`config.mk`:
```
export PLATFORM = asap7
export DESIGN_NAME = div_unit
export DESIGN_NICKNAME = d
export VERILOG_FILES = /design/src/rtl/div_unit.sv
export SDC_FILE = /design/constraint.sdc
export NUM_CORES = 1
export LEC_CHECK = 0
export ABC_CLOCK_PERIOD_IN_PS = 630
export BUFFER_PORTS_ARGS = -buffer_cell BUFx2_ASAP7_75t_R
export CAP_MARGIN = 20
export CORE_ASPECT_RATIO = 0.7
export CORE_UTILIZATION = 50
export CORNER = BC
export CTS_CLUSTER_SIZE = 16
export DETAILED_ROUTE_END_ITERATION = 8
export PLACE_DENSITY = 0.7
export SETUP_SLACK_MARGIN = 15.0
export SLEW_MARGIN = 20
export SYNTH_ARGS = -nofsm -noshare
export SYNTH_HDL_FRONTEND = slang
export SYNTH_SLANG_ARGS = --single-unit
```
`constraint.sdc`:
```
# times in ps, capacitances in fF
create_clock -name clk -period 630 [get_ports clk]
set_clock_uncertainty 10 [all_clocks]
set_input_delay 126 -clock clk [delete_from_list [all_inputs] [get_ports clk]]
set_output_delay 126 -clock clk [all_outputs]
set_load 2 [all_outputs]
```
`src/rtl/div_unit.sv`:
```
// div_unit: iterative radix-2 restoring divider for MIPS DIV/DIVU in the EX stage.
// Produces one quotient bit per BUSY cycle and holds the pipeline with stallreq
// until the result is ready. result = {remainder (HI), quotient (LO)}.
//
// Ports:
//   clk         clock, rising edge
//   rst         synchronous active-high reset
//   start       EX holds a DIV/DIVU (held high while stalled)
//   signed_div  1 = DIV (two's complement), 0 = DIVU
//   opdata1     dividend (rs)
//   opdata2     divisor (rt)
//   annul       EX flush; abandons any operation in flight
//   result      {remainder, quotient}, held until the next completion
//   ready       one-cycle result-valid pulse
//   stallreq    EX stall request to the stall controller
//   dbz         divide-by-zero flag with ready (only with DIV_BYZERO_FLAG_EN)
//
// Build option: define DIV_BYZERO_FLAG_EN to add the dbz output.
module div_unit #(
  parameter int unsigned WIDTH = 32
) (
  input  logic               clk,
  input  logic               rst,
  input  logic               start,
  input  logic               signed_div,
  input  logic [WIDTH-1:0]   opdata1,
  input  logic [WIDTH-1:0]   opdata2,
  input  logic               annul,
  output logic [2*WIDTH-1:0] result,
  output logic               ready,
`ifdef DIV_BYZERO_FLAG_EN
  output logic               dbz,
`endif
  output logic               stallreq
);

  localparam int unsigned CntW = $clog2(WIDTH + 1);
  localparam logic [CntW-1:0] LastStep = CntW'(WIDTH - 1);

  typedef enum logic [1:0] {StIdle, StByZero, StBusy, StDone} state_e;

  state_e             state_q, state_d;
  logic [CntW-1:0]    count_q, count_d;
  logic [WIDTH-1:0]   dvd_q, dvd_d;   // dividend magnitude, shifted out MSB first
  logic [WIDTH-1:0]   dvs_q, dvs_d;   // divisor magnitude
  logic [WIDTH-1:0]   rem_q, rem_d;
  logic [WIDTH-1:0]   quot_q, quot_d;
  logic               neg_quot_q, neg_quot_d;
  logic               neg_rem_q, neg_rem_d;
  logic [2*WIDTH-1:0] result_q, result_d;
`ifdef DIV_BYZERO_FLAG_EN
  logic               dbz_q, dbz_d;
`endif

  // One restoring step. The partial remainder stays below 2^(WIDTH-1) until
  // the final shift, so dropping rem_q's MSB never loses information.
  logic [WIDTH-1:0] rem_shift, rem_step, quot_step;
  logic             qbit;

  always_comb begin
    rem_shift = {rem_q[WIDTH-2:0], dvd_q[WIDTH-1]};
    qbit      = (rem_shift >= dvs_q);
    rem_step  = qbit ? (rem_shift - dvs_q) : rem_shift;
    quot_step = {quot_q[WIDTH-2:0], qbit};
  end

  always_comb begin
    state_d    = state_q;
    count_d    = count_q;
    dvd_d      = dvd_q;
    dvs_d      = dvs_q;
    rem_d      = rem_q;
    quot_d     = quot_q;
    neg_quot_d = neg_quot_q;
    neg_rem_d  = neg_rem_q;
    result_d   = result_q;
`ifdef DIV_BYZERO_FLAG_EN
    dbz_d      = dbz_q;
`endif

    unique case (state_q)
      StIdle: begin
        if (start) begin
          // Magnitudes are latched; 0x80000000 maps to itself, which is the
          // correct unsigned magnitude 2^(WIDTH-1).
          dvd_d      = (signed_div && opdata1[WIDTH-1]) ? -opdata1 : opdata1;
          dvs_d      = (signed_div && opdata2[WIDTH-1]) ? -opdata2 : opdata2;
          neg_quot_d = signed_div & (opdata1[WIDTH-1] ^ opdata2[WIDTH-1]);
          neg_rem_d  = signed_div & opdata1[WIDTH-1];
          rem_d      = '0;
          quot_d     = '0;
          count_d    = '0;
          state_d    = (opdata2 == '0) ? StByZero : StBusy;
        end
      end
      StByZero: begin
        result_d = '0;
`ifdef DIV_BYZERO_FLAG_EN
        dbz_d    = 1'b1;
`endif
        state_d  = StDone;
      end
      StBusy: begin
        dvd_d   = {dvd_q[WIDTH-2:0], 1'b0};
        rem_d   = rem_step;
        quot_d  = quot_step;
        count_d = count_q + 1'b1;
        if (count_q == LastStep) begin
          // Sign fix lands on the same edge as the last step.
          result_d = {(neg_rem_q  ? -rem_step  : rem_step),
                      (neg_quot_q ? -quot_step : quot_step)};
`ifdef DIV_BYZERO_FLAG_EN
          dbz_d    = 1'b0;
`endif
          state_d  = StDone;
        end
      end
      StDone: begin
        state_d = StIdle;
      end
      default: begin
        state_d = StIdle;
      end
    endcase

    // A flush abandons the operation and leaves the visible result alone.
    if (annul) begin
      state_d  = StIdle;
      result_d = result_q;
`ifdef DIV_BYZERO_FLAG_EN
      dbz_d    = dbz_q;
`endif
    end
  end

  always_ff @(posedge clk) begin
    if (rst) begin
      state_q    <= StIdle;
      count_q    <= '0;
      dvd_q      <= '0;
      dvs_q      <= '0;
      rem_q      <= '0;
      quot_q     <= '0;
      neg_quot_q <= 1'b0;
      neg_rem_q  <= 1'b0;
      result_q   <= '0;
`ifdef DIV_BYZERO_FLAG_EN
      dbz_q      <= 1'b0;
`endif
    end else begin
      state_q    <= state_d;
      count_q    <= count_d;
      dvd_q      <= dvd_d;
      dvs_q      <= dvs_d;
      rem_q      <= rem_d;
      quot_q     <= quot_d;
      neg_quot_q <= neg_quot_d;
      neg_rem_q  <= neg_rem_d;
      result_q   <= result_d;
`ifdef DIV_BYZERO_FLAG_EN
      dbz_q      <= dbz_d;
`endif
    end
  end

  always_comb begin
    result   = result_q;
    ready    = (state_q == StDone) && !annul;
    stallreq = start & ~ready & ~annul;
`ifdef DIV_BYZERO_FLAG_EN
    dbz      = ready & dbz_q;
`endif
  end

endmodule
```
==> impl_results.md, run 1 <==
* Total CTS buffers at 17
* Drc violations at 0
* Detailed Route WL at 4650 um
* # diodes at 0
* Die height at 19.2 um
* Core area at 417 um2
* Minimum clock period at 540 ps
* Worst-margin pin slew at 235 ps
* Port bufs at 134
* Crit path kind: reg2reg
* Pre-CTS WS at 78.6 ps
* Distinct cells, synth at 44
* Crit path max fanout at 19
* Drt wl/cell at 2.50 um
* Hold crit path type: reg2reg
* Synth top area share at 27.5%
* PwrDens at 5610 nW/um2
* Clock tree buffer depth at 2
* Vias at 15700
* Final ANT Viol Nets at 0
* GRT Residual Overflow at 0
* Worst Path Required at 675 ps
* Total track usage at 10.8%
* WL M2 at 1960 um
* Peak supply drop at 3.04 mV
* M4 wire len at 515 um
* Initial core utilization at 50.8%
* PostCTS Resize Cnt at 0
* Post-CTS Setup Inserts at 0
* Crit start category: register
* Area grow syn2layout at 6.89%
* Max-slew violations at 0
* Setup violators final at 0
* Clk slew on worst S/H paths at 11 ps
* HP Start: result[50]
* CTS root buf: BUFx8
* Outcome: finished clean
* Slew HR at 26.7%
* Die ar. at 511 um2
* IO Pins at 135
* First-pass GRT wire length at 7150 um
* Vias in the first global route at 13700
* DP HPWL at 3460 um
* DR top layer: M5
* Crit path from: dvs_q[0]
* PnR worst setup slack at 89.8 ps
* Static Leak at 165 nW
* Largest net degree at the start of global routing at 76
* M3 wire len at 2070 um
* Count of hold-fix buffers inserted at cts at 0
* Register bit total from synthesis at 200
* DR vias/cell at 8.42
* TNS Setup at 0 ps
* Dominant cell type by area after synthesis: DFFHQNx1
* Net Count, Synth at 1740
* RD Place Congestion at 0.596
* Max Clock Freq at 1850 MHz
* Final Hold Fails at 0
* Post-synthesis sequential area ratio at 27.5%
* Max-cap violations at 0
* Iter 0 DRT Violations at 378
* Synth Instances at 1670
* Post-synthesis async set-or-reset flop share at 0%
* Critical Path Sink Type: register
* RSZ-0062 raised after global routing: false
* Final Net Count at 1793
* Pre-Repair DR Iteration Count at 4
* Row cnt at 63
* Synth Cell Area at 212 um2
* Top_reg_cell synth: DFFHQNx1
* Tcrit/Tclk final at 85.7%
* Largest cells by area after synthesis: DFFHQNx1, XNOR2x2, AND2x2, XOR2x2, AO21x1
* Clock tree from TritonCTS: built
* Synth warn at 1
* Worst-Skew Late Latency at 65 ps
* TritonCTS Sinks at 200
* Arr. time, crit path at 585 ps
* Share of layout cells above drive strength 1 at 45.9%
* Die width at 26.6 um
* H-tree depth at 4
* Mean post-synth cell area at 0.127 um2
* Start of the worst register-to-register path: dvs_q[0]
[power breakdown]
part	total, mW	leakage, nW	internal, mW	switching (mW)
Combinational	0.247	125	0.127	0.120
Clock	0.508	7.00	0.302	0.206
Sequential	0.514	32.8	0.497	0.0168
Total	1.27	165	0.926	0.343
[routing by layer]
metal / vias to the layer above / track usage (%)
M1: 5993 / -
M2: 8615 / 27.9
M3: 942 / 19.7
M4: 108 / 3.52
M5: 0 / 1.93
M6: 0 / 0
M7: - / 0
[state kept, by name (all words and copies together) (netlist names)]
name / cells
count_q: 6
state_q: 2
dvd_q: 32
neg_quot_q: 1
result: 64
neg_rem_q: 1
quot_q: 31
dvs_q: 32
rem_q: 31
[cell families after synthesis]
family          after synthesis  share of synthesized area (%)
buf+inv                     253                           6.89
flops                       200                           27.5
xor+xnor                    167                           12.7
compound gates              471                           27.4
simple gates                564                           24.5
fa+ha+maj                    15                          0.964
[final cells by class]
type / instances / area [um2]
clock buffers: 24 / 6.55
clock inverters: 6 / 1.24
fillers: 2101 / 191
inverters: 141 / 6.20
multi-input cells: 1217 / 139
flip-flops and latches: 200 / 58.3
well taps: 126 / 3.67
repair buffers: 146 / 11.5
[worst paths after layout]
check / end / slack (ps) / depth (start not counted)
worst max-delay path: result[62] / 90 / 15
worst max register to register: result[62] / 90 / 15
worst min-delay path: result[50] / 25 / 1
worst min register to register: result[50] / 25 / 1
[critical path: stages, from the launching register on]
cell,delay [ps]
DFFHQNx1,40
INVx1,17
AND2x2,20
FAx1,23
MAJx2,24
OA211x2,21
AOI221x1,22
OR3x1,30
AO21x1,35
OA21x2,49
OA211x2,36
OR4x1,54
OR5x1,56
OR5x1,42
OA211x2,24
OA21x2,17
[Yosys cell counts, drive strengths merged (14+ instances only)]
| master | n |
|---|---|
| OA222 | 28 |
| BUF | 112 |
| XOR2 | 50 |
| NOR2 | 51 |
| OAI22 | 44 |
| OR2 | 47 |
| OA211 | 67 |
| DFFHQN | 200 |
| AND3 | 46 |
| AO22 | 40 |
| INV | 141 |
| AND2 | 202 |
| XNOR2 | 117 |
| OR4 | 22 |
| NAND2 | 80 |
| OAI21 | 23 |
| OR3 | 62 |
| OA21 | 72 |
| AOI21 | 16 |
| AO21 | 91 |
| AND4 | 18 |
| MAJ | 14 |
| AO32 | 39 |
[through the flow]
stage / utilization (%) / std cells / total power, mW / hold slack, ps / cell area, um2
3_3_place_gp: 52.2 / 1826 / 0.771 / 25.2 / 218
2_1_floorplan: - / 1670 / 0.740 / 24.3 / 212
5_1_grt: 54.3 / 1860 / 1.30 / 26.2 / 226
4_1_cts: 54.0 / 1856 / 1.27 / 25.5 / 225
6_report: 54.3 / 1860 / 1.27 / 25.5 / 226
3_5_place_dp: 52.2 / 1826 / 0.772 / 25.2 / 218
[cell usage in the layout, fill, tap and decap left out, drive strengths merged, types with 44 or more instances in the layout]
cell type	instances
AND3	46
OA211	67
OR3	62
NAND2	80
XOR2	50
OA21	72
OAI22	44
XNOR2	117
DFFHQN	200
NOR2	51
AND2	202
BUF	170
AO21	91
INV	144
OR2	47
(Power assumes the default switching activity.)
==> run 2: changes to the inputs <==
Settings changed: CORE_UTILIZATION 50 to 55, PLACE_DENSITY 0.7 to 0.76.
==> run 2 against run 1 <==
Global-route usage is 0.84 points higher. Clock-buffer cell count is 1 higher. Wire length is 1.5% lower. Largest power group is now clock. Critical path type unchanged. Fmax is 0.35% lower.
==> impl_results.md, run 2 (same netlist as run 1, synthesis figures left out) <==
* Outcome: finished clean
* Max Clock Freq at 1840 MHz (-0.35%)
* Initial core utilization at 55.9% (+5.1 points)
* Worst hold endpoint: result[41]
* DR top layer: M6
* Setup violators final at 0 (unchanged)
* Peak supply drop at 2.78 mV (-8.7%)
* Placed cell areas at 218 um2 (about the same)
* Pre-CTS WS at 78.3 ps (-0.263 ps)
* Vias in the first global route at 14000 (+2.4%)
* Max reg flops at 64 (unchanged)
* Critical Path Sink Type: register
* Delay-heaviest family, CP: compound AO/OA/AOI/OAI gates
* Largest stage delay, worst path at 56 ps (about the same)
* Clock tree buffer depth at 2 (unchanged)
* Hold crit path type: reg2reg
* M3 wire len at 2080 um (+0.73%)
* Max-slew violations at 0 (unchanged)
* Worst Path Required at 677 ps (+2 ps)
* Die width at 25.4 um (-4.3%)
* Total CTS buffers at 17 (unchanged)
* TNS Setup at 0 ps (unchanged)
* Tcrit/Tclk final at 86.0% (+0.30 points)
* Hold Crit Depth at 1 (unchanged)
* Die height at 18.4 um (-4.2%)
* H-tree depth at 4 (unchanged)
* Slew HR at 31.0% (+4.4 points)
* Vias at 15700 (+0.26%)
* Post-route cell area at 226 um2 (about the same)
* RR Endpoint: result[62]
* Reg2reg setup slack at 88 ps (-2 ps)
* Total track usage at 11.7% (+0.84 points)
* DR vias/cell at 8.46 (+0.53%)
* CTS root buf: BUFx8
* Worst-margin pin slew at 221 ps (-13.9 ps)
* Worst R2R Path Depth at 15 (unchanged)
* PnR worst setup slack at 87.9 ps (-1.88 ps)
* Die ar. at 469 um2 (-8.3%)
* GRT Residual Overflow at 0 (unchanged)
* Final ANT Viol Nets at 0 (unchanged)
* Drc violations at 0 (unchanged)
* PwrDens at 5690 nW/um2 (+1.5%)
* Arr. time, crit path at 589 ps (+4 ps)
* Area grow syn2layout at 6.81% (about the same)
* Row cnt at 60 (-4.8%)
* Pwr Total at 1.29 mW (+1.4%)
* Commonest non-fill, non-tap cell in the layout: AND2x2
* RSZ-0062 raised after global routing: false
* Critical Path Most Common Cell: OA211x2
* Clk slew on worst S/H paths at 14 ps (+3 ps)
* RD Place Congestion at 0.589 (-1.2%)
* Start of the worst register-to-register path: dvs_q[0]
* PostCTS Resize Cnt at 0 (unchanged)
* CP cell instances: INVx1 -> AND2x2 -> FAx1 -> MAJx2 -> OA211x2 -> AOI221x1 -> OR3x1 -> AO21x1 -> OA21x2 -> OA211x2 -> OR4x1 -> OR5x1 -> OR5x1 -> OA211x2 -> OA21x2
* Largest net degree at the start of global routing at 76 (unchanged)
* Placed Cells at 1822 (-0.22%)
* TritonCTS Sinks at 200 (unchanged)
* Iter 0 DRT Violations at 447 (+18%)
* Clock tree from TritonCTS: built
* Most frequent cells in the layout: AND2x2, DFFHQNx1, INVx1
* # diodes at 0 (unchanged)
* Drt wl/cell at 2.47 um (-1.2%)
* Pre-Repair DR Iteration Count at 6 (+2)
* Detailed Route WL at 4580 um (-1.5%)
* HP Start: result[41]
* WL M2 at 1820 um (-7.5%)
* Count of hold-fix buffers inserted at cts at 0 (unchanged)
* Crit path kind: reg2reg
* Port bufs at 134 (unchanged)
* Share of layout cells above drive strength 1 at 45.9% (about the same)
* Worst hold margin at 25.7 ps (+0.279 ps)
* Post-layout util at 59.7% (+5.4 points)
* Final Hold Fails at 0 (unchanged)
* Worst-Skew Late Latency at 62 ps (-2 ps)
* CP bufs+invs at 1 (unchanged)
* Post-CTS Setup Inserts at 0 (unchanged)
* Fin cells at 1855 (-0.27%)
* M4 wire len at 578 um (+12%)
* First-pass GRT wire length at 7130 um (-0.25%)
* IO Pins at 135 (unchanged)
* Core area at 379 um2 (-9.2%)
* Crit path max fanout at 19 (unchanged)
* Minimum clock period at 542 ps (+1.88 ps)
* CP max stage cell: OR5x1
* Static Leak at 165 nW (+0.16%)
* Crit start category: register
* Max-cap violations at 0 (unchanged)
* DP HPWL at 3410 um (-1.4%)
* Final Net Count at 1793 (unchanged)
[run 2: changes by cell type in the layout (fill, tap and decap cells not counted)]
cell	delta
CKINVDCx5p33	-1
BUFx3	+1
INVx3	+2
BUFx12	+2
BUFx10	-2
BUFx2	-1
INVx6	+1
INVx5	-2
BUFx12f	-1
BUFx6f	+1
BUFx16f	+1
[run 2: layout make-up]
cell class | instances | area, um2
tap | 120 | 3.50
timing repair buffer | 146 | 11.3
clock inverter | 6 | 0.977
sequential | 200 | 58.3
inverter | 141 | 6.20
multi-input combinational | 1217 | 139
clock buffer | 25 | 6.94
fill | 1959 | 153
[run 2: metal layers]
metal,up-vias,track usage (%)
M1,5993,-
M2,8537,29.6
M3,1036,21.7
M4,129,3.86
M5,3,2.01
M6,0,0
M7,-,0
[run 2: power breakdown]
group	switching, mW	total (mW)	internal, mW
logic	0.120	0.247	0.126
registers	0.0168	0.514	0.497
clock network	0.206	0.527	0.321
total	0.343	1.29	0.944
[run 2: how the worst max path moves through the flow]
stage	startpoint	endpoint	slack, ps	depth (start not counted)
after CTS	dvs_q[0]	result[62]	100	15
after global placement	opdata2[3]	dvs_q[30]	82	14
after detailed placement	opdata2[3]	dvs_q[30]	78	14
after floorplan	opdata2[4]	dvs_q[30]	122	13
final	dvs_q[0]	result[62]	88	15
after global routing	dvs_q[0]	result[62]	78	15
